$ cat config.mk
export PLATFORM = ihp-sg13g2
export DESIGN_NAME = mio_bus_ctrl_flat
export DESIGN_NICKNAME = d
export VERILOG_FILES = /design/src/rtl/mio_bus_ctrl_if.sv /design/src/rtl/mio_bus_ctrl.sv /design/src/flat_wrapper.sv
export SDC_FILE = /design/constraint.sdc
export NUM_CORES = 1
export LEC_CHECK = 0
export ABC_AREA = 1
export ABC_CLOCK_PERIOD_IN_PS = 4700
export BUFFER_PORTS_ARGS = -buffer_cell sg13g2_buf_2
export CAP_MARGIN = 5
export CORE_MARGIN = 25
export CORE_UTILIZATION = 30
export DETAILED_ROUTE_END_ITERATION = 12
export PLACE_DENSITY = 0.59
export SLEW_MARGIN = 20
export SYNTH_ARGS = -nofsm -noshare
export SYNTH_HDL_FRONTEND = slang
export SYNTH_SLANG_ARGS = --single-unit
$ cat constraint.sdc
create_clock -name clk -period 4.7 [get_ports clk]
set_input_delay 1.41 -clock clk [delete_from_list [all_inputs] [get_ports clk]]
set_output_delay 1.41 -clock clk [all_outputs]
set_load 0.05 [all_outputs]
$ cat src/rtl/mio_bus_ctrl_if.sv
// CPU data-side bus between the MEM stage (master) and the MMIO controller (slave).
interface mio_bus_ctrl_if;
    logic        MemRW;
    logic [3:0]  wea;
    logic [31:0] Addr_out;
    logic [31:0] Data_out;
    logic [31:0] Data_in;

    modport master (output MemRW, wea, Addr_out, Data_out, input Data_in);
    modport slave  (input MemRW, wea, Addr_out, Data_out, output Data_in);
endinterface

$ cat src/rtl/mio_bus_ctrl.sv
// Memory-mapped I/O controller: decodes CPU data accesses to RAM, LED/switch port, 7-seg register
// and an optional down-counter timer (present when macro COUNTER_EN is defined).
module mio_bus_ctrl #(
    parameter int unsigned RAM_ADDR_W = 10,
    parameter int unsigned PRESCALE   = 1
) (
    input  logic                  clk,
    input  logic                  rst,
    mio_bus_ctrl_if.slave         bus,
    output logic [RAM_ADDR_W-1:0] ram_addr,
    output logic [3:0]            ram_wea,
    output logic [31:0]           ram_din,
    input  logic [31:0]           ram_dout,
    input  logic [15:0]           sw,
    input  logic [3:0]            btn,
    output logic [15:0]           led,
    output logic [31:0]           disp_data,
    output logic                  counter_irq
);

    localparam logic [31:0] ADDR_DISP = 32'hE000_0000;
    localparam logic [31:0] ADDR_IO   = 32'hF000_0000;
    localparam logic [31:0] ADDR_CNT  = 32'hF000_0004;
    localparam logic [31:0] ADDR_STAT = 32'hF000_0008;

    logic sel_ram, sel_disp, sel_io, sel_cnt, sel_stat;
    logic [15:0] led_q, led_d;
    logic [31:0] disp_q, disp_d;
    logic [31:0] cnt_rd, stat_rd;
    logic        unused_memrw;

    // MemRW is redundant with |wea; writes are qualified by the lane enables alone.
    assign unused_memrw = bus.MemRW;

    assign sel_ram  = (bus.Addr_out[31:28] == 4'h0);
    assign sel_disp = (bus.Addr_out == ADDR_DISP);
    assign sel_io   = (bus.Addr_out == ADDR_IO);
    assign sel_cnt  = (bus.Addr_out == ADDR_CNT);
    assign sel_stat = (bus.Addr_out == ADDR_STAT);

    assign ram_addr = bus.Addr_out[RAM_ADDR_W+1:2];
    assign ram_wea  = sel_ram ? bus.wea : 4'b0000;
    assign ram_din  = bus.Data_out;

    assign led       = led_q;
    assign disp_data = disp_q;

    // LED and display byte-lane merges
    always_comb begin
        led_d  = led_q;
        disp_d = disp_q;
        if (sel_io) begin
            if (bus.wea[0]) led_d[7:0]  = bus.Data_out[7:0];
            if (bus.wea[1]) led_d[15:8] = bus.Data_out[15:8];
        end
        if (sel_disp) begin
            for (int b = 0; b < 4; b++) begin
                if (bus.wea[b]) disp_d[8*b +: 8] = bus.Data_out[8*b +: 8];
            end
        end
    end

    always_ff @(posedge clk) begin
        if (rst) begin
            led_q  <= '0;
            disp_q <= '0;
        end else begin
            led_q  <= led_d;
            disp_q <= disp_d;
        end
    end

`ifdef COUNTER_EN
    localparam int unsigned PRE_W = (PRESCALE > 1) ? $clog2(PRESCALE) : 1;

    logic [31:0]    cnt_q, cnt_d;
    logic           run_q, run_d;
    logic           done_q, done_d;
    logic [PRE_W-1:0] pre_q, pre_d;
    logic           irq_q, irq_d;
    logic           tick, cnt_we, stat_we, stop;

    assign cnt_we  = sel_cnt && (|bus.wea);
    assign stat_we = sel_stat && bus.wea[0];
    assign stop    = stat_we && !bus.Data_out[0];
    assign tick    = run_q && (pre_q == PRE_W'(PRESCALE - 1));

    // Priority: CNT load > STAT stop > expiry > STAT start/done-clear
    always_comb begin
        cnt_d  = cnt_q;
        run_d  = run_q;
        done_d = done_q;
        pre_d  = pre_q;
        irq_d  = 1'b0;
        if (run_q) pre_d = tick ? '0 : pre_q + PRE_W'(1);
        if (tick && !stop) begin
            if (cnt_q > 32'd1) begin
                cnt_d = cnt_q - 32'd1;
            end else begin
                cnt_d  = '0;
                run_d  = 1'b0;
                done_d = 1'b1;
                irq_d  = 1'b1;
            end
        end
        if (stat_we) begin
            if (!bus.Data_out[0]) run_d = 1'b0;
            else if (cnt_q != '0 && !irq_d) run_d = 1'b1;
            if (bus.Data_out[1] && !irq_d) done_d = 1'b0;
        end
        if (cnt_we) begin
            cnt_d  = bus.Data_out;
            run_d  = (bus.Data_out != '0);
            done_d = (bus.Data_out == '0);
            pre_d  = '0;
            irq_d  = 1'b0;
        end
    end

    always_ff @(posedge clk) begin
        if (rst) begin
            cnt_q  <= '0;
            run_q  <= 1'b0;
            done_q <= 1'b0;
            pre_q  <= '0;
            irq_q  <= 1'b0;
        end else begin
            cnt_q  <= cnt_d;
            run_q  <= run_d;
            done_q <= done_d;
            pre_q  <= pre_d;
            irq_q  <= irq_d;
        end
    end

    assign cnt_rd      = cnt_q;
    assign stat_rd     = {30'b0, run_q, done_q};
    assign counter_irq = irq_q;
`else
    assign cnt_rd      = '0;
    assign stat_rd     = '0;
    assign counter_irq = 1'b0;
`endif

    // Zero-latency read mux
    always_comb begin
        bus.Data_in = '0;
        if (sel_ram)       bus.Data_in = ram_dout;
        else if (sel_disp) bus.Data_in = disp_q;
        else if (sel_io)   bus.Data_in = {12'b0, btn, sw};
        else if (sel_cnt)  bus.Data_in = cnt_rd;
        else if (sel_stat) bus.Data_in = stat_rd;
    end

endmodule

$ cat src/flat_wrapper.sv
// flat-port wrapper written by rule: the top's interface ports become plain ports
module mio_bus_ctrl_flat 
#(
    parameter int unsigned RAM_ADDR_W = 10,
    parameter int unsigned PRESCALE   = 1
)
  (clk, rst, ram_addr, ram_wea, ram_din, ram_dout, sw, btn, led, disp_data, counter_irq, bus_MemRW, bus_wea, bus_Addr_out, bus_Data_out, bus_Data_in);
  mio_bus_ctrl_if bus_i ();
  input  logic clk;
  input  logic rst;
  output logic [RAM_ADDR_W-1:0] ram_addr;
  output logic [3:0] ram_wea;
  output logic [31:0] ram_din;
  input  logic [31:0] ram_dout;
  input  logic [15:0] sw;
  input  logic [3:0] btn;
  output logic [15:0] led;
  output logic [31:0] disp_data;
  output logic counter_irq;
  input wire logic [$bits(bus_i.MemRW)-1:0] bus_MemRW;
  input wire logic [$bits(bus_i.wea)-1:0] bus_wea;
  input wire logic [$bits(bus_i.Addr_out)-1:0] bus_Addr_out;
  input wire logic [$bits(bus_i.Data_out)-1:0] bus_Data_out;
  output wire logic [$bits(bus_i.Data_in)-1:0] bus_Data_in;
  assign bus_i.MemRW = bus_MemRW;
  assign bus_i.wea = bus_wea;
  assign bus_i.Addr_out = bus_Addr_out;
  assign bus_i.Data_out = bus_Data_out;
  assign bus_Data_in = bus_i.Data_in;
  mio_bus_ctrl #(.RAM_ADDR_W(RAM_ADDR_W), .PRESCALE(PRESCALE)) u_core (.clk(clk), .rst(rst), .bus(bus_i), .ram_addr(ram_addr), .ram_wea(ram_wea), .ram_din(ram_din), .ram_dout(ram_dout), .sw(sw), .btn(btn), .led(led), .disp_data(disp_data), .counter_irq(counter_irq));
endmodule
$ cat ihp-sg13g2_excerpts/config.mk
# Excerpt of ihp-sg13g2/config.mk
# A value set with ?= is a default, which the design's own settings replace.
export DONT_USE_CELLS += \
sg13g2_lgcp_1 \
sg13g2_sighold \
sg13g2_slgcp_1 \
sg13g2_dfrbp_2
export MIN_ROUTING_LAYER    ?= Metal2
export MAX_ROUTING_LAYER    ?= Metal5
$ cat ihp-sg13g2_excerpts/tech.lef
# Excerpt of ihp-sg13g2/lef/sg13g2_tech.lef
LAYER Metal2
  TYPE ROUTING ;
  DIRECTION VERTICAL ;
  PITCH 0.48 ;
  WIDTH 0.20 ;
END Metal2
LAYER Metal3
  TYPE ROUTING ;
  DIRECTION HORIZONTAL ;
  PITCH 0.42 ;
  WIDTH 0.20 ;
END Metal3
LAYER Metal4
  TYPE ROUTING ;
  DIRECTION VERTICAL ;
  PITCH 0.48 ;
  WIDTH 0.20 ;
END Metal4
LAYER Metal5
  TYPE ROUTING ;
  DIRECTION HORIZONTAL ;
  PITCH 0.42 ;
  WIDTH 0.20 ;
END Metal5
# Excerpt of ihp-sg13g2/lef/sg13g2_stdcell.lef
SITE CoreSite
  CLASS CORE ;
  SIZE 0.48 BY 3.78 ;
END CoreSite
$ cat ihp-sg13g2_excerpts/setRC.tcl
# Excerpt of ihp-sg13g2/setRC.tcl
# Resistance in kohm and capacitance in pF, per um of wire. Final timing uses extracted values instead.
set_layer_rc -layer Metal2 -resistance 2.53519E-03 -capacitance 1.69121E-04
set_layer_rc -layer Metal3 -resistance 1.54329E-03 -capacitance 1.82832E-04
set_layer_rc -layer Metal4 -resistance 6.31424E-04 -capacitance 1.66454E-04
set_layer_rc -layer Metal5 -resistance 6.84051E-04 -capacitance 8.57431E-05
set_wire_rc -signal -resistance 2.07259E-03 -capacitance 1.73072E-04
set_wire_rc -clock -resistance 2.48603E-03 -capacitance 1.44812E-04
$ cat ihp-sg13g2_excerpts/cells.lib
/* Excerpt of the cell library that the flow read, with its values unchanged. It holds, for a
   selection of cell families, the type with the most instances after synthesis of run 1. It also
   covers part of the worst setup path after layout of run 1. Some of that path's arcs have their
   delay table, in full. Everything else is left out. */
/* ihp-sg13g2/lib/sg13g2_stdcell_typ_1p20V_25C.lib */
library (sg13g2_stdcell_typ_1p20V_25C) {
  delay_model : table_lookup;
  capacitive_load_unit (1,pf);
  leakage_power_unit : "1pW";
  time_unit : "1ns";
  voltage_unit : "1V";
  input_threshold_pct_fall : 50;
  input_threshold_pct_rise : 50;
  nom_temperature : 25;
  nom_voltage : 1.2;
  output_threshold_pct_fall : 50;
  output_threshold_pct_rise : 50;
  slew_lower_threshold_pct_fall : 20;
  slew_lower_threshold_pct_rise : 20;
  slew_upper_threshold_pct_fall : 80;
  slew_upper_threshold_pct_rise : 80;
  operating_conditions (sg13g2_stdcell_typ_1p20V_25C) {
    process : 1;
    temperature : 25;
    voltage : 1.2;
  }
  lu_table_template (TIMING_DELAY_7x7ds1) {
    variable_1 : input_net_transition;
    variable_2 : total_output_net_capacitance;
  }
  cell (sg13g2_buf_1) {
    area : 7.2576;
    cell_leakage_power : 110.317;
    pin (X) {
      direction : "output";
      function : "A";
      max_capacitance : 0.3;
      timing () {
        related_pin : "A";
        timing_sense : positive_unate;
        timing_type : combinational;
        cell_rise (TIMING_DELAY_7x7ds1) {
          index_1 ("0.0186, 0.0966, 0.174, 0.3294, 0.6408, 1.263, 2.5074");
          index_2 ("0.001, 0.0234, 0.039, 0.0648, 0.108, 0.18, 0.3");
          values ( \
            "0.0497009, 0.115315, 0.158891, 0.230819, 0.350969, 0.551218, 0.884669", \
            "0.0829743, 0.149228, 0.192875, 0.26469, 0.385024, 0.585176, 0.91895", \
            "0.103788, 0.170779, 0.214343, 0.286279, 0.406452, 0.606907, 0.940268", \
            "0.132908, 0.202704, 0.246186, 0.317797, 0.437829, 0.63809, 0.971759", \
            "0.172056, 0.249008, 0.292117, 0.363637, 0.483223, 0.683356, 1.01661", \
            "0.224761, 0.315172, 0.358203, 0.429152, 0.5489, 0.747993, 1.08054", \
            "0.295565, 0.406667, 0.45348, 0.525325, 0.64542, 0.845755, 1.1786" \
          );
        }
      }
    }
    pin (A) {
      direction : "input";
      capacitance : 0.00226339;
      rise_capacitance : 0.00229273;
      fall_capacitance : 0.00223405;
    }
  }
  cell (sg13g2_dfrbpq_1) {
    area : 48.9888;
    cell_leakage_power : 510.516;
    pin (Q) {
      direction : "output";
      function : "IQ";
      max_capacitance : 0.3;
    }
    pin (CLK) {
      direction : "input";
      capacitance : 0.00276968;
      rise_capacitance : 0.00296935;
      fall_capacitance : 0.00253673;
    }
    pin (D) {
      direction : "input";
      capacitance : 0.00141962;
      rise_capacitance : 0.00140953;
      fall_capacitance : 0.00142972;
    }
    pin (RESET_B) {
      direction : "input";
      capacitance : 0.00508666;
      rise_capacitance : 0.00509659;
      fall_capacitance : 0.00507838;
    }
    ff (IQ,IQN) {
      clear : "RESET_B'";
      clocked_on : "CLK";
      next_state : "D";
    }
  }
  cell (sg13g2_inv_1) {
    area : 5.4432;
    cell_leakage_power : 63.0032;
    pin (Y) {
      direction : "output";
      function : "!(A)";
      max_capacitance : 0.3;
    }
    pin (A) {
      direction : "input";
      capacitance : 0.00286745;
      rise_capacitance : 0.0029192;
      fall_capacitance : 0.00281571;
    }
  }
  cell (sg13g2_inv_2) {
    area : 7.2576;
    pin (Y) {
      direction : "output";
      function : "!(A)";
      max_capacitance : 0.6;
      timing () {
        related_pin : "A";
        timing_sense : negative_unate;
        timing_type : combinational;
        cell_fall (TIMING_DELAY_7x7ds1) {
          index_1 ("0.0186, 0.0966, 0.174, 0.3294, 0.6408, 1.263, 2.5074");
          index_2 ("0.001, 0.0468, 0.078, 0.1296, 0.216, 0.36, 0.6");
          values ( \
            "0.0173028, 0.0716669, 0.106156, 0.163123, 0.258475, 0.417396, 0.68226", \
            "0.0342181, 0.117249, 0.15504, 0.213225, 0.308645, 0.46743, 0.732307", \
            "0.0429622, 0.15119, 0.195612, 0.259395, 0.357625, 0.516723, 0.781222", \
            "0.0539328, 0.201876, 0.259013, 0.336465, 0.4471, 0.613105, 0.878538", \
            "0.0687964, 0.27678, 0.354385, 0.456963, 0.594909, 0.787725, 1.07158", \
            "0.0883517, 0.380479, 0.491683, 0.632519, 0.819937, 1.06572, 1.40555", \
            "0.113438, 0.515765, 0.676644, 0.88139, 1.14059, 1.48104, 1.92428" \
          );
        }
      }
    }
    pin (A) {
      direction : "input";
      capacitance : 0.00567488;
      rise_capacitance : 0.0057764;
      fall_capacitance : 0.00557335;
    }
  }
  cell (sg13g2_nand2_1) {
    area : 7.2576;
    cell_leakage_power : 81.2456;
    pin (Y) {
      direction : "output";
      function : "!(A*B)";
      max_capacitance : 0.3;
    }
    pin (A) {
      direction : "input";
      capacitance : 0.00288593;
      rise_capacitance : 0.00292764;
      fall_capacitance : 0.00284422;
    }
    pin (B) {
      direction : "input";
      capacitance : 0.00297812;
      rise_capacitance : 0.00309603;
      fall_capacitance : 0.0028602;
    }
  }
  cell (sg13g2_nor2_2) {
    area : 10.8864;
    pin (Y) {
      direction : "output";
      function : "!(A+B)";
      max_capacitance : 0.3;
      timing () {
        related_pin : "B";
        timing_sense : negative_unate;
        timing_type : combinational;
        cell_rise (TIMING_DELAY_7x7ds1) {
          index_1 ("0.0186, 0.0966, 0.174, 0.3294, 0.6408, 1.263, 2.5074");
          index_2 ("0.001, 0.0234, 0.039, 0.0648, 0.108, 0.18, 0.3");
          values ( \
            "0.0310609, 0.0993172, 0.144975, 0.219761, 0.344584, 0.552478, 0.899323", \
            "0.0515849, 0.133242, 0.179925, 0.255235, 0.380412, 0.588677, 0.935714", \
            "0.062146, 0.161613, 0.212425, 0.289809, 0.415365, 0.623506, 0.970105", \
            "0.0767924, 0.204997, 0.266687, 0.354271, 0.486423, 0.696637, 1.04305", \
            "0.0960221, 0.26652, 0.346924, 0.456857, 0.612191, 0.839146, 1.19266", \
            "0.121341, 0.34647, 0.454533, 0.599503, 0.797765, 1.07213, 1.46405", \
            "0.153764, 0.45101, 0.594452, 0.790402, 1.05603, 1.41106, 1.90204" \
          );
        }
      }
    }
    pin (A) {
      direction : "input";
      capacitance : 0.00580332;
      rise_capacitance : 0.0057576;
      fall_capacitance : 0.00584904;
    }
    pin (B) {
      direction : "input";
      capacitance : 0.00560432;
      rise_capacitance : 0.00575112;
      fall_capacitance : 0.00545751;
    }
  }
  cell (sg13g2_nor2b_1) {
    area : 9.072;
    cell_leakage_power : 130.258;
    pin (Y) {
      direction : "output";
      function : "!(A+!B_N)";
      max_capacitance : 0.3;
    }
    pin (A) {
      direction : "input";
      capacitance : 0.00292348;
      rise_capacitance : 0.00299738;
      fall_capacitance : 0.00284958;
    }
    pin (B_N) {
      direction : "input";
      capacitance : 0.00226593;
      rise_capacitance : 0.00229613;
      fall_capacitance : 0.00223574;
    }
  }
}
# Word-level counts from Yosys, hierarchy flattened
# Index checks and enable logic that the tools add are counted.
[totals]
reg_bits = 48
output_inout_bits = 127
[classes]
mux = 4
eq_ne = 2
n_reduce_logical = 7
[ops]
columns = ["cell", "n"]
rows = [
  ["32-bit == test, second input constant", 2],
  ["32-bit 2-to-1 mux", 2],
  ["20-bit 2-to-1 mux", 1],
  ["2-bit AND reduction", 6],
  ["4-bit logical NOT", 1],
  ["4-bit 2-to-1 mux", 1],
]

# Depth between registers and ports, before layout
# Gate-level depths: netlist of run 1.
[depth]
ltp_word = 4
ltp_mapped = 12

# Worst setup path before layout of run 1
# Ideal clock, no wire load.
[synth_path]
path_type = "input to output"
from = "input port bus_Addr_out[24]"
to = "output port bus_Data_in[21]"
path_slack_ns = 0.965
t_required_ns = 3.290
cell_stages = 7
arrival_ns = 2.325
cell_sequence = "nor2_2 -> nand2_2 -> nor3_1 -> buf_4 -> nand2_2 -> buf_4 -> o21ai_1"
[synth_via]
elab_chain_cells = 3
[synth_rtl]
columns = ["element", "line", "rtl"]
rows = [
  ["start: declaration", "flat_wrapper.sv:22", "input wire logic [$bits(bus_i.Addr_out)-1:0] bus_Addr_out;"],
  ["32-bit == test", "mio_bus_ctrl.sv:36", "assign sel_disp = (bus.Addr_out == ADDR_DISP);"],
  ["32-bit 2-to-1 mux", "mio_bus_ctrl.sv:149", "else if (sel_disp) bus.Data_in = disp_q;"],
  ["32-bit 2-to-1 mux", "mio_bus_ctrl.sv:148", "if (sel_ram) bus.Data_in = ram_dout;"],
  ["end: declaration", "flat_wrapper.sv:24", "output wire logic [$bits(bus_i.Data_in)-1:0] bus_Data_in;"],
]
# No other way between the ends.

# Final worst setup path of run 1
[layout_path]
from = "input port bus_Addr_out[29]"
to = "output port bus_Data_in[10]"
[layout_via]
elab_chain_cells = 4
[layout_rtl]
columns = ["element", "line", "rtl"]
rows = [
  ["32-bit == test", "mio_bus_ctrl.sv:37", "assign sel_io = (bus.Addr_out == ADDR_IO);"],
  ["20-bit 2-to-1 mux", "mio_bus_ctrl.sv:150", "else if (sel_io) bus.Data_in = {12'b0, btn, sw};"],
  ["32-bit 2-to-1 mux", "mio_bus_ctrl.sv:149", ""],
  ["32-bit 2-to-1 mux (*)", "mio_bus_ctrl.sv:148", ""],
]
# Every way passes the cells marked *; elsewhere a longest branch is shown, timed or not.

# Use of the excerpt's cells after synthesis of run 1
[synth_cell_usage]
columns = ["lib_cell", "n", "area_um2"]
rows = [
  ["nand2_1", 121, 878.2],
  ["buf_1", 57, 413.7],
  ["inv_1", 49, 266.7],
  ["dfrbpq_1", 48, 2351.5],
  ["nor2b_1", 37, 335.7],
  ["nor2_2", 3, 32.7],
  ["inv_2", 1, 7.3],
  ["other types (19)", 204, 2293.4],
  ["total", 520, 6579.0],
]

# Cell delays on the worst setup path of the routed design of run 1
# Extracted parasitics: loads include the wires, and delays are computed at the effective capacitance, not at the whole load.
[layout_path_start]
path_type = "input to output"
input_arrival_ns = 1.4100
[layout_arcs]
columns = ["lib_cell", "pins", "edges", "input_wire_delay_ns", "input_slew_ns", "fanout", "output_load_pF", "cell_delay_ns"]
rows = [
  ["buf_2", "A->X", "rise->rise", 0.0000, 0.0001, 2, 0.0111, 0.0626],
  ["inv_2", "A->Y", "rise->fall", 0.0001, 0.0326, 1, 0.0037, 0.0239],
  ["nor2_1", "B->Y", "fall->rise", 0.0000, 0.0144, 1, 0.0047, 0.0562],
  ["nand2_1", "A->Y", "rise->fall", 0.0000, 0.0553, 1, 0.0051, 0.0597],
  ["nor2_1", "B->Y", "fall->rise", 0.0000, 0.0460, 1, 0.0090, 0.0923],
  ["nand2_1", "A->Y", "rise->fall", 0.0002, 0.0927, 1, 0.0065, 0.0792],
  ["nor2_2", "B->Y", "fall->rise", 0.0001, 0.0591, 6, 0.0260, 0.1245],
  ["buf_1", "A->X", "rise->rise", 0.0004, 0.1237, 6, 0.0293, 0.1727],
  ["and2_2", "A->X", "rise->rise", 0.0005, 0.1257, 6, 0.0568, 0.2209],
  ["buf_1", "A->X", "rise->rise", 0.0007, 0.1280, 8, 0.0588, 0.2563],
  ["nand2_2", "A->Y", "rise->fall", 0.0006, 0.2435, 1, 0.0048, 0.0813],
  ["nand3_1", "A->Y", "fall->rise", 0.0000, 0.0609, 1, 0.0068, 0.0575],
  ["buf_2", "A->X", "rise->rise", 0.0001, 0.0520, 1, 0.0554, 0.1540],
]
[layout_capture]
arrival_ns = 2.8553
t_required_ns = 3.2900
path_slack_ns = 0.4347

==> results of run 1 <==
-- layout make-up --
cell class / instances / area (µm²)
Timing Repair Buffer: 285 / 2520
Clock buffer: 9 / 212
Fill cell: 1441 / 12300
Multi-Input combinational cell: 341 / 3130
Tie cell: 49 / 356
Sequential cell: 48 / 2350
Inverter: 50 / 274
-- how the worst max path moves through the flow --
stage                     startpoint               to
finish              bus_Addr_out[29]  bus_Data_in[10]
global route        bus_Addr_out[29]  bus_Data_in[10]
CTS                 bus_Addr_out[29]  bus_Data_in[10]
detailed placement  bus_Addr_out[29]  bus_Data_in[10]
global placement    bus_Addr_out[29]  bus_Data_in[10]
floorplan           bus_Addr_out[24]  bus_Data_in[21]
-- worst max-delay path, stage by stage --
cell     delay (ns)
buf_2          0.06
inv_2          0.02
nor2_1         0.06
nand2_1        0.06
nor2_1         0.09
nand2_1        0.08
nor2_2         0.12
buf_1          0.17
and2_2         0.22
buf_1          0.26
nand2_2        0.08
nand3_1        0.06
buf_2          0.15
-- power groups by stage --
stage	combinational, mW	clock, mW	sequential (mW)
2_1_floorplan	0.0741	0	0.558
3_3_place_gp	0.128	0	0.558
3_5_place_dp	0.130	0	0.558
4_1_cts	0.130	0.255	0.552
5_1_grt	0.140	0.270	0.552
6_report	0.130	0.246	0.553
-- metrics by stage --
stage / setup slack [ns] / util, % / hold WS [ns] / power (mW) / instance area, µm²
final: 0.435 / 41.8 / 0.365 / 0.929 / 8840
after global routing: 0.270 / 41.8 / 0.388 / 0.962 / 8840
after CTS: 0.418 / 41.8 / 0.372 / 0.938 / 8840
after detailed placement: 0.424 / 40.8 / 0.361 / 0.688 / 8630
after global placement: 0.436 / 40.8 / 0.356 / 0.686 / 8630
after floorplan: 0.965 / - / 0.493 / 0.632 / 6920
-- layer usage --
metal	global-route usage (%)	vias to the layer above	routed length (µm)	part of all wire, %
Metal5	0	-	0	0
Metal4	0	0	123	0.59
Metal3	10.6	28	8640	41
Metal2	18.1	1671	12200	58
Metal1	-	2095	-	-
-- Yosys cell counts, drive strengths merged (2+ instances only) --
library cell / instances / area (µm²)
nand2: 143 / 1120
buf: 78 / 793
nor2b: 53 / 539
inv: 50 / 274
dfrbpq: 48 / 2350
nand4: 48 / 523
nand2b: 36 / 414
nand3: 26 / 236
nor2: 19 / 149
o21ai: 12 / 109
and2: 2 / 20.0
nor3: 2 / 25.4
-- cells by family after synthesis --
logic type / synth area share (%)
AND/OR/NAND/NOR: 45.9
flip-flops: 35.7
buffers and inverters: 16.4
other: 0.221
AO/OA/AOI/OAI: 1.65
-- cells in the final DEF, fill, tap and decap left out, drive strengths merged --
master and count:
buf 294, nand2 143, nor2b 53, inv 50, nand4 48, dfrbpq 48, tiehi 48, nand2b 36
nand3 26, nor2 19, o21ai 12, and2 2, nor3 2, tielo 1
-- flip-flops by register name, summed over array words and instances (netlist names) --
| name | flops |
|---|---|
| u_core.led | 16 |
| u_core.disp_data | 32 |
==> summary.txt, run 1 <==
Run status
  – Status: finished clean

Drt
  – Routed WL: 20.9 mm
  – Via count: between 3,000 and 4,000
  – Antenna Nets Post-Route: 0
  – Drt wl/cell: approximately 27 µm
  – Via-to-Cell Ratio: approximately 4.9
  – Initial DRT Pass Iterations: 4
  – DRT iter0 DRCs: about 170
  – DR DRC count: 0

STA
  – Final Setup Violations: 0
  – Max-fanout violation count: 0
  – Tightest Pin Transition: 0.508 ns
  – Final period demand of the worst path: 4.27 ns
  – Skew final: 0 ns
  – Max-Slew Margin vs Limit: between 70 and 80%
  – Final Hold Viols: 0
  – Final Max Tran Viols: 0
  – RSZ-0062 raised after global routing: no
  – Setup tns final: 0 ns
  – Final worst path period share: 90.8%
  – Max Clock Freq: ~230 MHz

Floorplan
  – Die width: roughly 200 µm
  – Die ar.: roughly 39,000 µm²
  – Core Region: 21,200 µm²
  – Die height: approximately 200 µm
  – Top-Level Pins: 250
  – Starting Density: a little under a third
  – Tap cells: 0
  – Num rows: 38

Critical path
  – Worst Path Required: about 3.3 ns
  – Reg2reg setup slack: around 4.2 ns
  – Arr. time, crit path: 2.86 ns
  – Crit path kind: in -> out
  – Type of origin of the critical path: primary input
  – Nature of the critical path endpoint: output pin
  – Reg2reg start: u_core.led[0]
  – Reg-to-Reg End: u_core.led[0]
  – Worst r2r path cells: 2
  – Crit Path Max Fanout: 8

Clocking
  – Max clock buf depth: 2
  – TritonCTS clock tree: built
  – Post-CTS sizing: 0
  – Root cell of the clock tree: buf_8
  – Worst-path clk slew: 0.03 ns
  – H-tree levels: 3
  – Hold buffer count at cts: 0
  – Clock sink count: 48
  – CTS buffer count: 9
  – Postcts setup bufs: 0
  – Worst skew pair latency: ~0.18 ns

Power and ir drop
  – Logic pwr share: between 10% and 20%
  – Cell-internal power: 0.740 mW
  – Clock network fraction of design power: 26.5%
  – Net Sw Power: between 0.15 and 0.2 mW
  – Maximum vdd drop: about 0.0015 V
  – Switch share: 20.2%
  – Pwr dens: approximately 110 nW/µm²
  – Cell leakage power: approximately 800 nW
  – Sequential share of power: 59.5%

Layout
  – Area Overhead vs Synth: 34.4%
  – Layout Cells excl Fill: 782
  – Share of layout cells above drive strength 1: between 40 and 50%
  – Final #Nets: approximately 910
  – Antenna Cells: 0

Yosys
  – Top FF cell, synth: dfrbpq_1
  – Post-Syn Area per Cell: 12.7 µm²
  – Number of synthesis warnings: 1
  – Netlist cell types: 26
  – Synth Cell Area: roughly 6600 µm²
  – Register bit total from synthesis: between 40 and 50
  – Sequential element share of the synthesized area: a little over a third
  – Gate Count Post-Synth: 520

Min path
  – Hold Path End: u_core.disp_data[0]
  – HP Class: reg -> reg
  – Hold Crit Start: u_core.disp_data[0]
  – Min-Delay Path Depth: 2

Global route
  – Vias in the first global route: slightly above 4,000
  – Global route overflow: 0
  – Largest net degree at the start of global routing: 9
  – Total Routing Usage GR: under 10%
  – Initial antenna violation count: 0
  – Global-route wire length before repair: between 30 and 40 mm

Placement
  – # port buffers: between 200 and 250
  – GPL Wtd Cong: about 0.59
  – Placed insts: 773
  – Final HPWL DP: between 15 and 20 mm

Flow run
  – Max Cap Viol: 0
Power figures use the tool's default switching activity.
==> run 2: changes to the inputs <==
--- a/config.mk
+++ b/config.mk
@@ -10,9 +10,9 @@
 export BUFFER_PORTS_ARGS = -buffer_cell sg13g2_buf_2
 export CAP_MARGIN = 5
 export CORE_MARGIN = 25
-export CORE_UTILIZATION = 30
+export CORE_UTILIZATION = 50
 export DETAILED_ROUTE_END_ITERATION = 12
-export PLACE_DENSITY = 0.59
+export PLACE_DENSITY = 0.91
 export SLEW_MARGIN = 20
 export SYNTH_ARGS = -nofsm -noshare
 export SYNTH_HDL_FRONTEND = slang
==> summary.txt, run 2 (synthesized netlist as in run 1, its figures left out) <==
Run status
  – Status: finished clean

Layout
  – Max FFs per register: 32
  – Final design utilization: a little over two thirds
  – Area Overhead vs Synth: 33.0%
  – Antenna Cells: 0
  – Final #Nets: ~900
  – Final instance area: ~8800 µm²
  – Layout Cells excl Fill: 781
  – Share of layout cells above drive strength 1: ~40%
  – Most common cell after layout, fill and taps aside: buf_2
  – Most frequent cells in the layout: buf_2 (247), nand2_1 (121), inv_1 (49)

STA
  – Final Max Tran Viols: 0
  – Max-Slew Margin vs Limit: 80.8%
  – Final worst path period share: around 92%
  – Tightest Pin Transition: 0.482 ns
  – Skew final: 0 ns
  – Final period demand of the worst path: ~4.3 ns
  – Setup tns final: 0 ns
  – Final Setup Violations: 0
  – RSZ-0062 raised after global routing: no
  – Fin Hold WS: roughly 0.37 ns
  – Final worst setup slack: 0.399 ns
  – Max-fanout violation count: 0
  – Final Hold Viols: 0
  – Max Clock Freq: roughly 230 MHz

Global route
  – Initial antenna violation count: 0
  – Total Routing Usage GR: around a tenth
  – Vias in the first global route: a little over 4,000
  – Global route overflow: 0
  – Largest net degree at the start of global routing: 9
  – Global-route wire length before repair: 29.8 mm

Drt
  – Metal2 Wirelength: about 11 mm
  – DR DRC count: 0
  – Via-to-Cell Ratio: 5.08
  – Via count: between 3,000 and 4,000
  – Max layer used: Metal4
  – Antenna Nets Post-Route: 0
  – Metal4 WL: about 710 µm
  – Metal3 routed WL: roughly 8.5 mm
  – Drt wl/cell: between 20 and 30 µm
  – DRT iter0 DRCs: around 270
  – Routed WL: around 20 mm
  – Initial DRT Pass Iterations: 4

Critical path
  – Type of origin of the critical path: primary input
  – Worst Path Required: ~3.3 ns
  – Crit path kind: in -> out
  – Nature of the critical path endpoint: output pin
  – Crit Path Max Fanout: 8
  – Arr. time, crit path: ~2.9 ns

Clocking
  – Post-CTS sizing: 0
  – Root cell of the clock tree: buf_4
  – Worst skew pair latency: 0.23 ns
  – CTS buffer count: 9
  – Hold buffer count at cts: 0
  – TritonCTS clock tree: built
  – Clock sink count: 48
  – Worst-path clk slew: around 0.050 ns
  – Max clock buf depth: 2
  – Postcts setup bufs: 0
  – H-tree levels: 3

Power and ir drop
  – Logic pwr share: 15.5%
  – Cell leakage power: 287 nW
  – Maximum vdd drop: between 0.002 and 0.0025 V
  – Pwr dens: just under 100 nW/µm²
  – Net Sw Power: 0.173 mW
  – Sequential share of power: about 65%
  – Switch share: between 20% and 30%
  – Clock network fraction of design power: a little under a fifth
  – Cell-internal power: 0.667 mW
  – Total chip power: 0.841 mW

Flow run
  – Max Cap Viol: 0

Placement
  – GPL Wtd Cong: 0.590
  – # port buffers: around 250
  – Placed insts: roughly 770
  – Post-DP Area: about 8600 µm²
  – Pre-CTS setup slack: 0.409 ns
  – Final HPWL DP: 18.1 mm

Floorplan
  – Die width: 165 µm
  – Num rows: 29
  – Core Region: between 10,000 and 15,000 µm²
  – Tap cells: 0
  – Starting Density: between 50% and 60%
  – Die height: about 160 µm
  – Die ar.: between 20,000 and 30,000 µm²
  – Top-Level Pins: 250

Min path
  – HP Class: reg -> reg
## run 2: cell count changes in the layout (fill, tap and decap cells not counted), sizes merged
cell	previous run	this run
buf	294	293
## run 2: final timing paths
check	end	slack [ns]	cells after the start	from
worst max-delay path	bus_Data_in[7]	0.40	11	bus_Addr_out[19]
worst min-delay path	u_core.disp_data[7]	0.37	2	u_core.disp_data[7]
worst max register to register	u_core.disp_data[18]	4.15	2	u_core.disp_data[18]
worst min register to register	u_core.disp_data[7]	0.37	2	u_core.disp_data[7]
## run 2: power by group through the flow
stage	combinational, mW	sequential (mW)	clock, mW
3_5_place_dp	0.129	0.558	0
4_1_cts	0.130	0.550	0.165
6_report	0.131	0.550	0.160
2_1_floorplan	0.0741	0.558	0
5_1_grt	0.140	0.549	0.182
3_3_place_gp	0.126	0.558	0
## run 2: critical path, cell delays in order
cell and delay, ns:
buf_2 0.06, nor2_1 0.09, nor2b_1 0.15, nand2_1 0.11, nor2_2 0.14, buf_1 0.18
and2_2 0.21, buf_1 0.25, nand2_2 0.08, nand3_1 0.05, buf_2 0.15
## run 2: layer usage
layer	vias to the layer above	global-route usage, %
Metal1	2098	-
Metal2	1739	26.5
Metal3	130	14.9
Metal4	0	0.169
Metal5	-	0
## run 2: cell type report
type	instances	area, µm²
inverters	50	274
multi-input cells	341	3130
flip-flops and latches	48	2350
tie cells	49	356
repair buffers	284	2510
clock buffers	9	131
fillers	654	3770
==> run 3: changes to the inputs <==
--- a/config.mk
+++ b/config.mk
@@ -6,13 +6,14 @@
 export NUM_CORES = 1
 export LEC_CHECK = 0
 export ABC_AREA = 1
-export ABC_CLOCK_PERIOD_IN_PS = 4700
+export ABC_CLOCK_PERIOD_IN_PS = 3950
 export BUFFER_PORTS_ARGS = -buffer_cell sg13g2_buf_2
 export CAP_MARGIN = 5
 export CORE_MARGIN = 25
-export CORE_UTILIZATION = 50
+export CORE_UTILIZATION = 42
 export DETAILED_ROUTE_END_ITERATION = 12
-export PLACE_DENSITY = 0.91
+export PLACE_DENSITY = 0.81
+export SETUP_SLACK_MARGIN = 0.2
 export SLEW_MARGIN = 20
 export SYNTH_ARGS = -nofsm -noshare
 export SYNTH_HDL_FRONTEND = slang
==> constraint.sdc (replaced) <==
create_clock -name clk -period 3.95 [get_ports clk]
set_input_delay 1.185 -clock clk [delete_from_list [all_inputs] [get_ports clk]]
set_output_delay 1.185 -clock clk [all_outputs]
set_load 0.05 [all_outputs]
==> summary.txt, run 3 (synthesized netlist as in run 1, its figures left out) <==
STA
  – Final worst path period share: 90.9%
  – Max Clock Freq: about 280 MHz
  – Final Setup Violations: 0
  – Max-Slew Margin vs Limit: 81.0%
  – Max-fanout violation count: 0
  – Setup tns final: 0 ns
  – RSZ-0062 raised after global routing: no
  – Skew final: 0 ns
  – Tightest Pin Transition: 0.477 ns
  – Fin Hold WS: 0.367 ns
  – Final Hold Viols: 0
  – Final Max Tran Viols: 0
  – Final period demand of the worst path: roughly 3.6 ns

Drt
  – Via-to-Cell Ratio: ~5.0
  – Initial DRT Pass Iterations: 4
  – Via count: between 3,000 and 4,000
  – DRT iter0 DRCs: 227
  – Drt wl/cell: 26.4 µm
  – Antenna Nets Post-Route: 0
  – Routed WL: between 20 and 25 mm
  – DR DRC count: 0

Global route
  – Total Routing Usage GR: slightly below 9%
  – Vias in the first global route: 3,953
  – Global route overflow: 0
  – Largest net degree at the start of global routing: 9
  – Initial antenna violation count: 0
  – Global-route wire length before repair: 29.7 mm

Layout
  – Final #Nets: around 910
  – Most common cell after layout, fill and taps aside: buf_2
  – Area Overhead vs Synth: 33.8%
  – Antenna Cells: 0
  – Share of layout cells above drive strength 1: 40.7%
  – Most frequent cells in the layout: buf_2 (250), nand2_1 (121)
  – Max FFs per register: 32
  – Count of filler cells inserted in the layout: a little over 900

Critical path
  – Crit path max-delay family: simple AND/OR/NAND/NOR gates
  – WP depth: 12
  – Arr. time, crit path: 2.41 ns
  – Reg-to-Reg End: u_core.disp_data[14]
  – Reg2reg start: u_core.disp_data[14]
  – Crit path kind: in -> out
  – Reg2reg setup slack: around 3.4 ns
  – CP Capture Point: bus_Data_in[15]
  – Crit path from: bus_Addr_out[29]
  – Worst Path Required: 2.76 ns
  – Type of origin of the critical path: primary input
  – Biggest cell delay along the critical path: between 0.2 and 0.25 ns
  – Crit Path Max Fanout: 8
  – Cells along the critical path: buf_2 -> inv_2 -> nor2_1 -> nand2_1 -> nor2_1 -> nand2_1 -> nor2_2 -> and2_2 -> buf_1 -> nand2_2 -> nand3_1 -> buf_2
  – Nature of the critical path endpoint: output pin
  – Crit-path slowest cell: and2_2
  – CP bufs+invs: 4
  – Worst r2r path cells: 2

Clocking
  – H-tree levels: 3
  – Hold buffer count at cts: 0
  – Root cell of the clock tree: buf_4
  – Max clock buf depth: 2
  – Clock sink count: 48
  – CTS buffer count: 9
  – Worst-path clk slew: roughly 0.04 ns
  – Worst skew pair latency: approximately 0.23 ns
  – TritonCTS clock tree: built

Placement
  – # port buffers: between 200 and 250
  – GPL Wtd Cong: between 0.6 and 0.7
  – Final HPWL DP: between 15 and 20 mm

Power and ir drop
  – Maximum vdd drop: about 0.0019 V
  – Total chip power: approximately 1.0 mW
  – Cell leakage power: between 400 and 500 nW
  – Pwr dens: approximately 110 nW/µm²

Floorplan
  – Top-Level Pins: 250
  – Die width: 175 µm
  – Starting Density: ~44%
  – Tap cells: 0
  – Die height: 175 µm
  – Core Region: 15,000 µm²
  – Num rows: 32
  – Die ar.: about 31,000 µm²

Run status
  – Status: finished clean

Flow run
  – Max Cap Viol: 0

Min path
  – HP Class: reg -> reg
run 3: changes by cell type in the layout (fill, tap and decap cells not counted), sizes merged:
cell	previous run	this run
buf	293	299
run 3: how the worst min path moves through the flow:
stage | start | to | slack (ns) | depth (start not counted)
global route | u_core.disp_data[3] | u_core.disp_data[3] | 0.38 | 2
floorplan | u_core.disp_data[16] | u_core.disp_data[16] | 0.49 | 2
CTS | u_core.disp_data[12] | u_core.disp_data[12] | 0.37 | 2
global placement | u_core.disp_data[17] | u_core.disp_data[17] | 0.35 | 2
finish | u_core.disp_data[3] | u_core.disp_data[3] | 0.37 | 2
detailed placement | u_core.disp_data[12] | u_core.disp_data[12] | 0.35 | 2
run 3: area by class of cell:
class	instances	area, µm²	share of cell area, %
clock buffer	9	131	1.48
inverter	50	276	3.13
multi-input combinational	341	3130	35.6
sequential	48	2350	26.7
tie	49	356	4.04
timing repair buffer	290	2560	29.1
run 3: tightest hold or removal path, cell delays in order (launching register included):
cell	delay [ns]
dfrbpq_1	0.19
nand2b_1	0.08
nor2b_1	0.07
run 3: stage by stage:
step	cells	setup WS, ns	utilization, %	cell area (µm²)
final	787	0.358	58.5	8800
after global routing	787	0.268	58.5	8800
after CTS	784	0.227	58.4	8780
after detailed placement	775	0.229	57.5	8650
after global placement	775	0.238	57.5	8650
after floorplan	567	0.665	-	6920
run 3: repair_timing:
action                                  4_1_cts  5_1_grt
endpoints found under the setup margin        0       14
setup buffers                                 0        3
hold endpoints to repair                      0        0
gates resized for setup                       0        2
run 3: report_power, final:
group	internal [mW]	switching (mW)
logic	0.0558	0.0994
registers	0.655	0.0000000000543
clock network	0.0839	0.105
total	0.794	0.205
run 3: metal layers:
metal	wire length [µm]	up-vias	track usage (%)
Metal5	0	-	0
Metal4	445	0	0.116
Metal3	8690	78	13.2
Metal2	11700	1754	22.7
Metal1	-	2109	-
